[src/rtl/output_vc_credit_tracker.sv]
// Output-port credit tracker: one free-slot counter and one FREE/BUSY/DRAIN
// state machine per downstream virtual channel. A sticky flag records any
// protocol violation seen on the allocator, switch or credit interfaces.
module output_vc_credit_tracker #(
  parameter int NUM_VCS          = 2,
  parameter int CREDITS_PER_VC   = 4,
  parameter int CREDIT_CTR_WIDTH = $clog2(CREDITS_PER_VC + 1),
  parameter int VC_ID_BITS       = (NUM_VCS > 1) ? $clog2(NUM_VCS) : 1
) (
  input  logic                                  i_clk,
  input  logic                                  i_arst_n,
  input  logic                                  i_alloc_valid,
  input  logic [VC_ID_BITS-1:0]                 i_alloc_vcid,
  input  logic                                  i_flit_sent,
  input  logic [VC_ID_BITS-1:0]                 i_flit_vcid,
  input  logic                                  i_flit_is_tail,
  input  logic                                  i_credit_valid,
  input  logic [VC_ID_BITS-1:0]                 i_credit_vcid,
  output logic [NUM_VCS*CREDIT_CTR_WIDTH-1:0]   o_ovc_credits_count_r,
  output logic [NUM_VCS-1:0]                    o_out_vc_free,
  output logic                                  o_credit_err
);

  typedef enum logic [1:0] {
    ST_FREE  = 2'd0,
    ST_BUSY  = 2'd1,
    ST_DRAIN = 2'd2
  } vc_state_t;

  localparam logic [CREDIT_CTR_WIDTH-1:0] LP_MAX = CREDIT_CTR_WIDTH'(CREDITS_PER_VC);

  // Out-of-range VC ids are dropped here; they never match any per-VC slice.
  logic               w_alloc_bad;
  logic               w_send_bad;
  logic               w_credit_bad;
  logic [NUM_VCS-1:0] w_vc_err;
  logic               r_credit_err;

  assign w_alloc_bad  = i_alloc_valid  && (32'(i_alloc_vcid)  >= NUM_VCS);
  assign w_send_bad   = i_flit_sent    && (32'(i_flit_vcid)   >= NUM_VCS);
  assign w_credit_bad = i_credit_valid && (32'(i_credit_vcid) >= NUM_VCS);

  genvar gi;
  generate
    for (gi = 0; gi < NUM_VCS; gi++) begin : g_vc
      localparam logic [VC_ID_BITS-1:0] LP_ID = VC_ID_BITS'(gi);

      logic                        w_alloc;
      logic                        w_send;
      logic                        w_credit;
      logic [CREDIT_CTR_WIDTH-1:0] w_cnt_next;
      vc_state_t                   w_state_next;
      logic                        w_err;
      vc_state_t                   r_state;
      logic [CREDIT_CTR_WIDTH-1:0] r_cnt;
      logic                        r_free;

      assign w_alloc  = i_alloc_valid  && (i_alloc_vcid  == LP_ID);
      assign w_send   = i_flit_sent    && (i_flit_vcid   == LP_ID);
      assign w_credit = i_credit_valid && (i_credit_vcid == LP_ID);

      // Next counter value, next state and this VC's error contribution.
      always_comb begin
        w_cnt_next   = r_cnt;
        w_state_next = r_state;
        w_err        = 1'b0;

        // A send and a credit in the same cycle cancel out.
        if (w_send && !w_credit) begin
          if (r_cnt == '0) w_err = 1'b1;
          else             w_cnt_next = r_cnt - CREDIT_CTR_WIDTH'(1);
        end else if (w_credit && !w_send) begin
          if (r_cnt == LP_MAX) w_err = 1'b1;
          else                 w_cnt_next = r_cnt + CREDIT_CTR_WIDTH'(1);
        end

        case (r_state)
          ST_FREE: begin
            // Sending on an unallocated VC is flagged but still counted.
            if (w_send)  w_err = 1'b1;
            if (w_alloc) w_state_next = ST_BUSY;
          end
          ST_BUSY: begin
            if (w_alloc) w_err = 1'b1;
            // A tail that also leaves the buffer fully credited skips DRAIN.
            if (w_send && i_flit_is_tail)
              w_state_next = (w_cnt_next == LP_MAX) ? ST_FREE : ST_DRAIN;
          end
          ST_DRAIN: begin
            if (w_alloc) w_err = 1'b1;
            if (w_cnt_next == LP_MAX) w_state_next = ST_FREE;
          end
          default: w_state_next = ST_FREE;
        endcase
      end

      // Per-VC state, counter and registered free flag.
      always_ff @(posedge i_clk or negedge i_arst_n) begin
        if (!i_arst_n) begin
          r_state <= ST_FREE;
          r_cnt   <= LP_MAX;
          r_free  <= 1'b1;
        end else begin
          r_state <= w_state_next;
          r_cnt   <= w_cnt_next;
          r_free  <= (w_state_next == ST_FREE);
        end
      end

      assign o_ovc_credits_count_r[gi*CREDIT_CTR_WIDTH +: CREDIT_CTR_WIDTH] = r_cnt;
      assign o_out_vc_free[gi] = r_free;
      assign w_vc_err[gi]      = w_err;
    end
  endgenerate

  // Sticky error flag, cleared only by reset.
  always_ff @(posedge i_clk or negedge i_arst_n) begin
    if (!i_arst_n) begin
      r_credit_err <= 1'b0;
    end else if ((|w_vc_err) || w_alloc_bad || w_send_bad || w_credit_bad) begin
      r_credit_err <= 1'b1;
    end
  end

  assign o_credit_err = r_credit_err;

endmodule

[config.mk]
export PLATFORM = ihp-sg13g2
export DESIGN_NAME = output_vc_credit_tracker
export DESIGN_NICKNAME = d
export VERILOG_FILES = /design/src/rtl/output_vc_credit_tracker.sv
export SDC_FILE = /design/constraint.sdc
export NUM_CORES = 1
export LEC_CHECK = 0
export ABC_AREA = 1
export BUFFER_PORTS_ARGS = -buffer_cell sg13g2_buf_1
export CAP_MARGIN = 20
export CORE_AREA = 20 20 83 86
export CTS_CLUSTER_SIZE = 5
export DETAILED_ROUTE_END_ITERATION = 8
export DIE_AREA = 0 0 103 106
export PLACE_DENSITY = 0.74
export SLEW_MARGIN = 10
export SYNTH_ARGS = -nofsm -noshare
export SYNTH_HDL_FRONTEND = slang
export SYNTH_SLANG_ARGS = --single-unit
[constraint.sdc]
create_clock -name i_clk -period 0.85 [get_ports i_clk]
set_input_delay 0.0425 -clock i_clk [delete_from_list [all_inputs] [get_ports i_clk]]
set_output_delay 0.0425 -clock i_clk [all_outputs]
set_load 0.01 [all_outputs]
==> results of run 1 <==
[power by group through the flow]
| stage | Clock [W] | Combinational (W) | Sequential [W] |
|---|---|---|---|
| 2_1_floorplan | 0 | 0.000533 | 0.00131 |
| 3_3_place_gp | 0 | 0.000857 | 0.00128 |
| 3_5_place_dp | 0 | 0.000877 | 0.00129 |
| 4_1_cts | 0.000203 | 0.000936 | 0.00130 |
| 5_1_grt | 0.000220 | 0.00121 | 0.00133 |
| 6_report | 0.000195 | 0.00108 | 0.00132 |
[synthesized netlist by cell type, drive strengths merged]
cell type  number
nand3b          3
nor2b           6
o21ai           4
nor3            3
a22oi           4
inv            28
a21o            2
a21oi           2
nor2           17
nand3           7
nand2          27
dfrbpq         13
buf             2
nand4           1
nand2b          3
[layer usage]
layer	vias up	global-route usage [%]	share of wire [%]
Metal1	476	-	-
Metal3	21	4.61	38
Metal2	371	11.0	59
Metal5	-	0	0
Metal4	0	0	3.4
[cell families (layout without fill, tap and decap cells)]
family          Yosys count  after routing  synth area share [%]
buf+inv                  30             76                  11.4
simple gates             67             67                  38.9
compound gates           12             12                  8.06
flops                    13             13                  41.6
[final cells by class]
type / count / area, um^2 / share of cell area (%)
Multi-Input combinational cell: 79 / 787 / 40.0
Sequential cell: 13 / 644 / 32.7
Timing Repair Buffer: 44 / 341 / 17.3
Inverter: 28 / 163 / 8.29
Clock buffer: 3 / 27.2 / 1.38
Clock inverter: 1 / 5.44 / 0.276
[worst reg2reg max path, stage delays in order (launching register included)]
cell and delay, ns:
dfrbpq_2 0.23, nand2_2 0.05, nand3b_1 0.20, a21oi_2 0.12, nand3_1 0.13, nand2_2 0.06, nand2_2 0.04
[stage by stage]
step / std cells / utilization (%) / power [W]
3_3_place_gp: 156 / 47.2 / 0.00214
2_1_floorplan: 122 / - / 0.00184
4_1_cts: 162 / 49.4 / 0.00244
5_1_grt: 168 / 52.2 / 0.00276
6_report: 168 / 52.2 / 0.00259
3_5_place_dp: 156 / 47.2 / 0.00217
[registers in the layout, summed over array words and instances (netlist names)]
signal        count
g_vc.r_free       2
g_vc.r_cnt        6
o_credit_err      1
g_vc.r_state      4
[worst paths after layout]
kind                            cells after the start  slack (ns)               end              from
min in group asynchronous                           1        0.21  g_vc[1].r_cnt[0]          i_arst_n
max in group asynchronous                           2        0.47  g_vc[0].r_cnt[2]          i_arst_n
worst max-delay path                                6       -0.08    g_vc[1].r_free  g_vc[1].r_cnt[0]
worst min register to register                      3        0.42      o_credit_err      o_credit_err
worst min-delay path                                4        0.15      o_credit_err      i_alloc_vcid
worst max register to register                      6       -0.08    g_vc[1].r_free  g_vc[1].r_cnt[0]
[what timing repair did]
item | in CTS | in global routing
setup buffers | 2 | 8
endpoints found under the hold margin | 0 | 0
resized for setup | 11 | 13
pin swaps | 7 | 13
endpoints found under the setup margin | 4 | 9
gates cloned | 0 | 0
[placed cells by master, fill, tap and decap left out, drive strengths merged]
cell type  Yosys  layout
buf            2      47
a22oi          4       4
nand2b         3       3
nor2b          6       6
nand4          1       1
nand3b         3       3
o21ai          4       4
dfrbpq        13      13
inv           28      29
a21o           2       2
nor2          17      17
a21oi          2       2
nand2         27      27
nor3           3       3
nand3          7       7
==> run_summary.xml, run 1 <==
<?xml version="1.0" encoding="UTF-8"?>
<metrics>
  <group name="global_route">
    <metric name="initial_antenna_violation_count" unit="">0</metric>
    <metric name="grt_max_degree" unit="">9</metric>
    <metric name="grt_util_all_layers" unit="%">3.65</metric>
    <metric name="grt_first_pass_wirelength" unit="mm">4.51</metric>
    <metric name="grt_remaining_overflow" unit="">0</metric>
    <metric name="grt_pass1_vias" unit="">808</metric>
  </group>
  <group name="detailed_routing">
    <metric name="drt_wl_total" unit="mm">2.94</metric>
    <metric name="initialDrtViolationCount" unit="">50</metric>
    <metric name="drt_drc_violations_left" unit="">0</metric>
    <metric name="detail_routed_via_count_per_cell" unit="">5.17</metric>
    <metric name="metal3WireLength" unit="mm">1.11</metric>
    <metric name="wl_metal4" unit="um">101</metric>
    <metric name="detail_route.wl_per_cell" unit="um">17.5</metric>
    <metric name="detail-route-antenna-nets" unit="">0</metric>
    <metric name="vias" unit="">868</metric>
    <metric name="drt_first_pass_iters" unit="">4</metric>
    <metric name="metal2Wirelength" unit="mm">1.73</metric>
  </group>
  <group name="floorplanning">
    <metric name="boundaryPins" unit="">18</metric>
    <metric name="die_w" unit="um">103</metric>
    <metric name="core" unit="mm^2">0.00377</metric>
    <metric name="chipHeight" unit="um">106</metric>
    <metric name="die_ar" unit="mm^2">0.0109</metric>
    <metric name="n_tap_cell" unit="">0</metric>
    <metric name="floorplan.rows" unit="">16</metric>
    <metric name="initial_utilization" unit="%">40.5</metric>
  </group>
  <group name="timing">
    <metric name="fin_setup_tns" unit="ns">-0.293</metric>
    <metric name="hold_viol_final" unit="">0</metric>
    <metric name="final.period_utilization" unit="%">110</metric>
    <metric name="clock-skew-final" unit="ns">0.000108</metric>
    <metric name="tightestPinTransition" unit="ns">0.215</metric>
    <metric name="rsz0062_at_grt" unit="">yes</metric>
    <metric name="fmaxAchievable" unit="MHz">1070</metric>
    <metric name="min_period" unit="ns">0.934</metric>
    <metric name="whs" unit="ns">0.147</metric>
    <metric name="setup_viol_count_final" unit="">8</metric>
    <metric name="drv_fanout" unit="">0</metric>
    <metric name="worst_slew_margin_rel" unit="%">91.4</metric>
    <metric name="setup_slack" unit="ns">-0.0843</metric>
    <metric name="report.final.slew_viol_count" unit="">0</metric>
  </group>
  <group name="synthesis">
    <metric name="synth.yosys.warnings" unit="">1</metric>
    <metric name="synth.top_cells.by_area" unit="">dfrbpq_1, inv_1, nand2_2</metric>
    <metric name="synth_seq_cells" unit="">13</metric>
    <metric name="yosys.cell_types.count" unit="">20</metric>
    <metric name="syn_inst" unit="">122</metric>
    <metric name="yosysTopAreaCell" unit="">dfrbpq_1</metric>
    <metric name="synth_top_cell_area_share" unit="%">41.6</metric>
    <metric name="synth.cell_area" unit="mm^2">0.00153</metric>
    <metric name="synthesis.area_per_instance" unit="um^2">12.5</metric>
    <metric name="ys_seq_area_share" unit="%">41.6</metric>
    <metric name="mappedNetlistNets" unit="">131</metric>
  </group>
  <group name="critical_path">
    <metric name="start_kind" unit="">flip-flop</metric>
    <metric name="worstPathRequired" unit="ns">0.91</metric>
    <metric name="crit_path_frequent_cell" unit="">nand2_2</metric>
    <metric name="end_kind" unit="">flip-flop</metric>
    <metric name="worstPathCellList" unit="">nand2_2 &gt; nand3b_1 &gt; a21oi_2 &gt; nand3_1 &gt; nand2_2 &gt; nand2_2</metric>
    <metric name="worstSetupPathType" unit="">flip-flop to flip-flop</metric>
    <metric name="critical_path_arrival" unit="ns">1.00</metric>
    <metric name="critical_path.max_fanout" unit="">5</metric>
    <metric name="critPathBufInv" unit="">0</metric>
    <metric name="path_delay_family" unit="">simple AND/OR/NAND/NOR gates</metric>
    <metric name="crit_path_max_incr_delay" unit="ns">0.23</metric>
    <metric name="worst_path_max_delay_cell" unit="">dfrbpq_2</metric>
  </group>
  <group name="placement">
    <metric name="detailedPlace.worstSlack" unit="ns">-0.0861</metric>
    <metric name="gpl.final_weighted_congestion" unit="">0.488</metric>
    <metric name="dp_hpwl" unit="mm">2.25</metric>
    <metric name="dpl_cell_area" unit="mm^2">0.00178</metric>
    <metric name="port_buffers" unit="">17</metric>
  </group>
  <group name="pwr">
    <metric name="clkPwrFrac" unit="%">7.5</metric>
    <metric name="p_leak" unit="nW">124</metric>
    <metric name="power_frac_seq" unit="%">50.8</metric>
    <metric name="switching_power" unit="W">0.000825</metric>
    <metric name="vdd_drop_max" unit="V">0.0122</metric>
    <metric name="power_density" unit="mW/mm^2">1320</metric>
    <metric name="swShare" unit="%">31.8</metric>
    <metric name="power_frac_comb" unit="%">41.7</metric>
    <metric name="power_report.internal_total" unit="W">0.00177</metric>
  </group>
  <group name="clocking">
    <metric name="cts-root-to-sink-buffers" unit="">2</metric>
    <metric name="worst_skew_pair.late_latency" unit="ns">0.17</metric>
    <metric name="tritoncts.num_buffers" unit="">3</metric>
    <metric name="clock_sinks" unit="">13</metric>
    <metric name="ctsHoldBuffers" unit="">0</metric>
    <metric name="cts_tree" unit="">built</metric>
    <metric name="h_tree_depth" unit="">1</metric>
    <metric name="clk_pin_slew" unit="ns">0.07</metric>
    <metric name="clk_root_buffer_cell" unit="">buf_2</metric>
  </group>
  <group name="cells_and_area">
    <metric name="stdcell_area" unit="mm^2">0.00197</metric>
    <metric name="fillerInstances" unit="">213</metric>
    <metric name="drive_above_1_share" unit="%">27.4</metric>
    <metric name="nets" unit="">178</metric>
    <metric name="antenna-diode-count" unit="">0</metric>
    <metric name="layout-area-overhead-vs-synth" unit="%">28.7</metric>
  </group>
  <group name="run_status">
    <metric name="run_status" unit="">complete, but fails checks</metric>
    <metric name="failed_checks" unit="">negative setup slack</metric>
  </group>
  <group name="hold_path">
    <metric name="min_path_type" unit="">primary input to flip-flop</metric>
  </group>
  <group name="flow_run">
    <metric name="maxCapViolations" unit="">0</metric>
  </group>
</metrics>
No activity file was read; power rests on OpenSTA's default activity.
==> inputs of run 2 (changes only) <==
--- a/config.mk
+++ b/config.mk
@@ -12,7 +12,9 @@
 export CTS_CLUSTER_SIZE = 5
 export DETAILED_ROUTE_END_ITERATION = 8
 export DIE_AREA = 0 0 103 106
-export PLACE_DENSITY = 0.74
+export PLACE_DENSITY = 0.72
+export RECOVER_POWER = 100
+export SETUP_SLACK_MARGIN = 0.5
 export SLEW_MARGIN = 10
 export SYNTH_ARGS = -nofsm -noshare
 export SYNTH_HDL_FRONTEND = slang
==> constraint.sdc (replaced) <==
create_clock -name i_clk -period 1.1 [get_ports i_clk]
set_input_delay 0.055 -clock i_clk [delete_from_list [all_inputs] [get_ports i_clk]]
set_output_delay 0.055 -clock i_clk [all_outputs]
set_load 0.01 [all_outputs]
==> run_summary.xml, run 2 (synthesized netlist as in run 1, its figures left out) <==
<?xml version="1.0" encoding="UTF-8"?>
<metrics>
  <group name="critical_path">
    <metric name="worst_r2r_path_depth" unit="">8</metric>
    <metric name="critPathBufInv" unit="">2</metric>
    <metric name="source_of_the_worst_register_to_register_timing_path" unit="">g_vc[1].r_cnt[0]</metric>
    <metric name="crit_start" unit="">g_vc[1].r_cnt[0]</metric>
    <metric name="start_kind" unit="">flip-flop</metric>
    <metric name="path_delay_family" unit="">simple AND/OR/NAND/NOR gates</metric>
    <metric name="worstPathCellList" unit="">buf_1 &gt; nor3_1 &gt; buf_1 &gt; o21ai_1 &gt; nand2_2 &gt; nand3_1 &gt; nand2_2 &gt; nand2_2</metric>
    <metric name="crit_path_frequent_cell" unit="">nand2_2</metric>
    <metric name="worstPathRequired" unit="ns">1.16</metric>
    <metric name="rr_endpoint" unit="">g_vc[1].r_free</metric>
    <metric name="end_kind" unit="">flip-flop</metric>
    <metric name="worst_path_max_delay_cell" unit="">dfrbpq_1</metric>
    <metric name="critical_path_arrival" unit="ns">1.02</metric>
    <metric name="last_element_of_the_critical_path" unit="">g_vc[1].r_free</metric>
    <metric name="critical_path.max_fanout" unit="">4</metric>
    <metric name="worstSetupPathType" unit="">flip-flop to flip-flop</metric>
    <metric name="crit_path_max_incr_delay" unit="ns">0.23</metric>
    <metric name="worstSetupPathDepth" unit="">8</metric>
    <metric name="worst-r2r-setup-slack" unit="ns">0.14</metric>
  </group>
  <group name="cells_and_area">
    <metric name="regArea" unit="um^2">642</metric>
    <metric name="layout-area-overhead-vs-synth" unit="%">30.0</metric>
    <metric name="register_ranked_first_by_flip_flop_count" unit="">g_vc.r_cnt</metric>
    <metric name="multi_input_area" unit="um^2">775</metric>
    <metric name="fillerInstances" unit="">221</metric>
    <metric name="max_reg_flops" unit="">6</metric>
    <metric name="layout_commonest_cell" unit="">buf_1</metric>
    <metric name="final_cell_mix" unit="">buf_1, inv_1, nand2_2</metric>
    <metric name="drive_above_1_share" unit="%">28.5</metric>
    <metric name="final_util" unit="%">52.7</metric>
    <metric name="reg_top3" unit="">g_vc.r_cnt: 6 flops, g_vc.r_state: 4 flops, g_vc.r_free: 2 flops</metric>
    <metric name="stdcell_area" unit="mm^2">0.00199</metric>
    <metric name="nets" unit="">175</metric>
    <metric name="antenna-diode-count" unit="">0</metric>
  </group>
  <group name="clocking">
    <metric name="clk_root_buffer_cell" unit="">buf_2</metric>
    <metric name="worst_skew_pair.late_latency" unit="ns">0.17</metric>
    <metric name="cts_tree" unit="">built</metric>
    <metric name="clock_sinks" unit="">13</metric>
    <metric name="h_tree_depth" unit="">1</metric>
    <metric name="cts-root-to-sink-buffers" unit="">2</metric>
    <metric name="tritoncts.num_buffers" unit="">3</metric>
    <metric name="clk_pin_slew" unit="ns">0.07</metric>
  </group>
  <group name="floorplanning">
    <metric name="die_w" unit="um">103</metric>
    <metric name="floorplan.rows" unit="">16</metric>
    <metric name="die_ar" unit="mm^2">0.0109</metric>
    <metric name="chipHeight" unit="um">106</metric>
    <metric name="boundaryPins" unit="">18</metric>
    <metric name="n_tap_cell" unit="">0</metric>
    <metric name="initial_utilization" unit="%">40.5</metric>
    <metric name="core" unit="mm^2">0.00377</metric>
  </group>
  <group name="pwr">
    <metric name="power_density" unit="mW/mm^2">1050</metric>
    <metric name="p_leak" unit="nW">123</metric>
    <metric name="vdd_drop_max" unit="V">0.00927</metric>
  </group>
  <group name="timing">
    <metric name="fin_setup_tns" unit="ns">0</metric>
    <metric name="min_period" unit="ns">0.956</metric>
    <metric name="rsz0062_at_grt" unit="">yes</metric>
    <metric name="final.period_utilization" unit="%">86.9</metric>
    <metric name="whs" unit="ns">0.162</metric>
    <metric name="setup_viol_count_final" unit="">0</metric>
    <metric name="clock-skew-final" unit="ns">0.000475</metric>
    <metric name="worst_slew_margin_rel" unit="%">91.3</metric>
    <metric name="fmaxAchievable" unit="MHz">1050</metric>
    <metric name="drv_fanout" unit="">0</metric>
    <metric name="tightestPinTransition" unit="ns">0.218</metric>
    <metric name="report.final.slew_viol_count" unit="">0</metric>
    <metric name="hold_viol_final" unit="">0</metric>
  </group>
  <group name="detailed_routing">
    <metric name="metal3WireLength" unit="mm">1.21</metric>
    <metric name="wl_metal4" unit="um">84</metric>
    <metric name="drt_drc_violations_left" unit="">0</metric>
    <metric name="initialDrtViolationCount" unit="">33</metric>
    <metric name="drt_wl_total" unit="mm">3.05</metric>
    <metric name="vias" unit="">882</metric>
    <metric name="detail_routed_via_count_per_cell" unit="">5.35</metric>
    <metric name="metal2Wirelength" unit="mm">1.76</metric>
    <metric name="detail_route.wl_per_cell" unit="um">18.5</metric>
    <metric name="detail-route-antenna-nets" unit="">0</metric>
    <metric name="drt_first_pass_iters" unit="">4</metric>
    <metric name="topRoutingLayerUsed" unit="">Metal4</metric>
  </group>
  <group name="global_route">
    <metric name="grt_pass1_vias" unit="">834</metric>
    <metric name="initial_antenna_violation_count" unit="">0</metric>
    <metric name="grt_max_degree" unit="">9</metric>
    <metric name="grt_first_pass_wirelength" unit="mm">4.71</metric>
    <metric name="grt_util_all_layers" unit="%">3.92</metric>
    <metric name="grt_remaining_overflow" unit="">0</metric>
  </group>
  <group name="placement">
    <metric name="dpl_cell_area" unit="mm^2">0.00168</metric>
    <metric name="dp_hpwl" unit="mm">2.29</metric>
    <metric name="port_buffers" unit="">17</metric>
    <metric name="gpl.final_weighted_congestion" unit="">0.484</metric>
  </group>
  <group name="flow_run">
    <metric name="maxCapViolations" unit="">0</metric>
  </group>
  <group name="hold_path">
    <metric name="min_path_type" unit="">primary input to asynchronous set/reset pin</metric>
  </group>
  <group name="run_status">
    <metric name="run_status" unit="">complete, no violations</metric>
  </group>
</metrics>
run 2: power breakdown:
group	total (W)	internal [W]	switching [W]
sequential	0.00103	0.000907	0.000121
clock	0.000145	0.0000574	0.0000880
combinational	0.000920	0.000480	0.000440
run 2: cell type report:
cell class	instances	share of cell area (%)
clock buffers	3	1.37
multi-input cells	79	39.0
inverters	28	8.49
flip-flops and latches	13	32.3
clock inverters	1	0.274
repair buffers	41	18.6
run 2: worst min path at each step:
stage | start | endpoint | slack (ns) | cells after the start
4_1_cts | i_arst_n | g_vc[1].r_free | 0.16 | 1
2_1_floorplan | i_arst_n | g_vc[0].r_cnt[2] | 0.15 | 0
5_1_grt | i_arst_n | g_vc[1].r_state[1] | 0.16 | 1
3_3_place_gp | o_credit_err | o_credit_err | 0.31 | 1
6_report | i_arst_n | g_vc[1].r_free | 0.16 | 1
3_5_place_dp | o_credit_err | o_credit_err | 0.31 | 1
run 2: repair_timing:
action                                  in CTS  in global routing
setup buffers                               14                  9
endpoints found under the setup margin      15                 19
pin swaps                                   16                  4
hold buffers                                 0                  0
resized for setup                           14                 14
run 2: metrics by stage:
stage / cells / total power [W] / setup WS [ns]
global route: 165 / 0.00221 / 0.0627
detailed placement: 138 / 0.00165 / 0.149
CTS: 156 / 0.00193 / 0.208
floorplan: 122 / 0.00147 / 0.289
global placement: 138 / 0.00162 / 0.172
finish: 165 / 0.00209 / 0.144
run 2: worst register-to-register path, stage by stage, from the launching register on:
cell      delay (ns)
dfrbpq_1        0.23
buf_1           0.08
nor3_1          0.12
buf_1           0.11
o21ai_1         0.08
nand2_2         0.04
nand3_1         0.09
nand2_2         0.05
nand2_2         0.04
run 2: metal layers:
layer	global-route usage, %	up-vias
Metal5	0	-
Metal4	0	0
Metal3	4.81	17
Metal2	12.0	400
Metal1	-	465
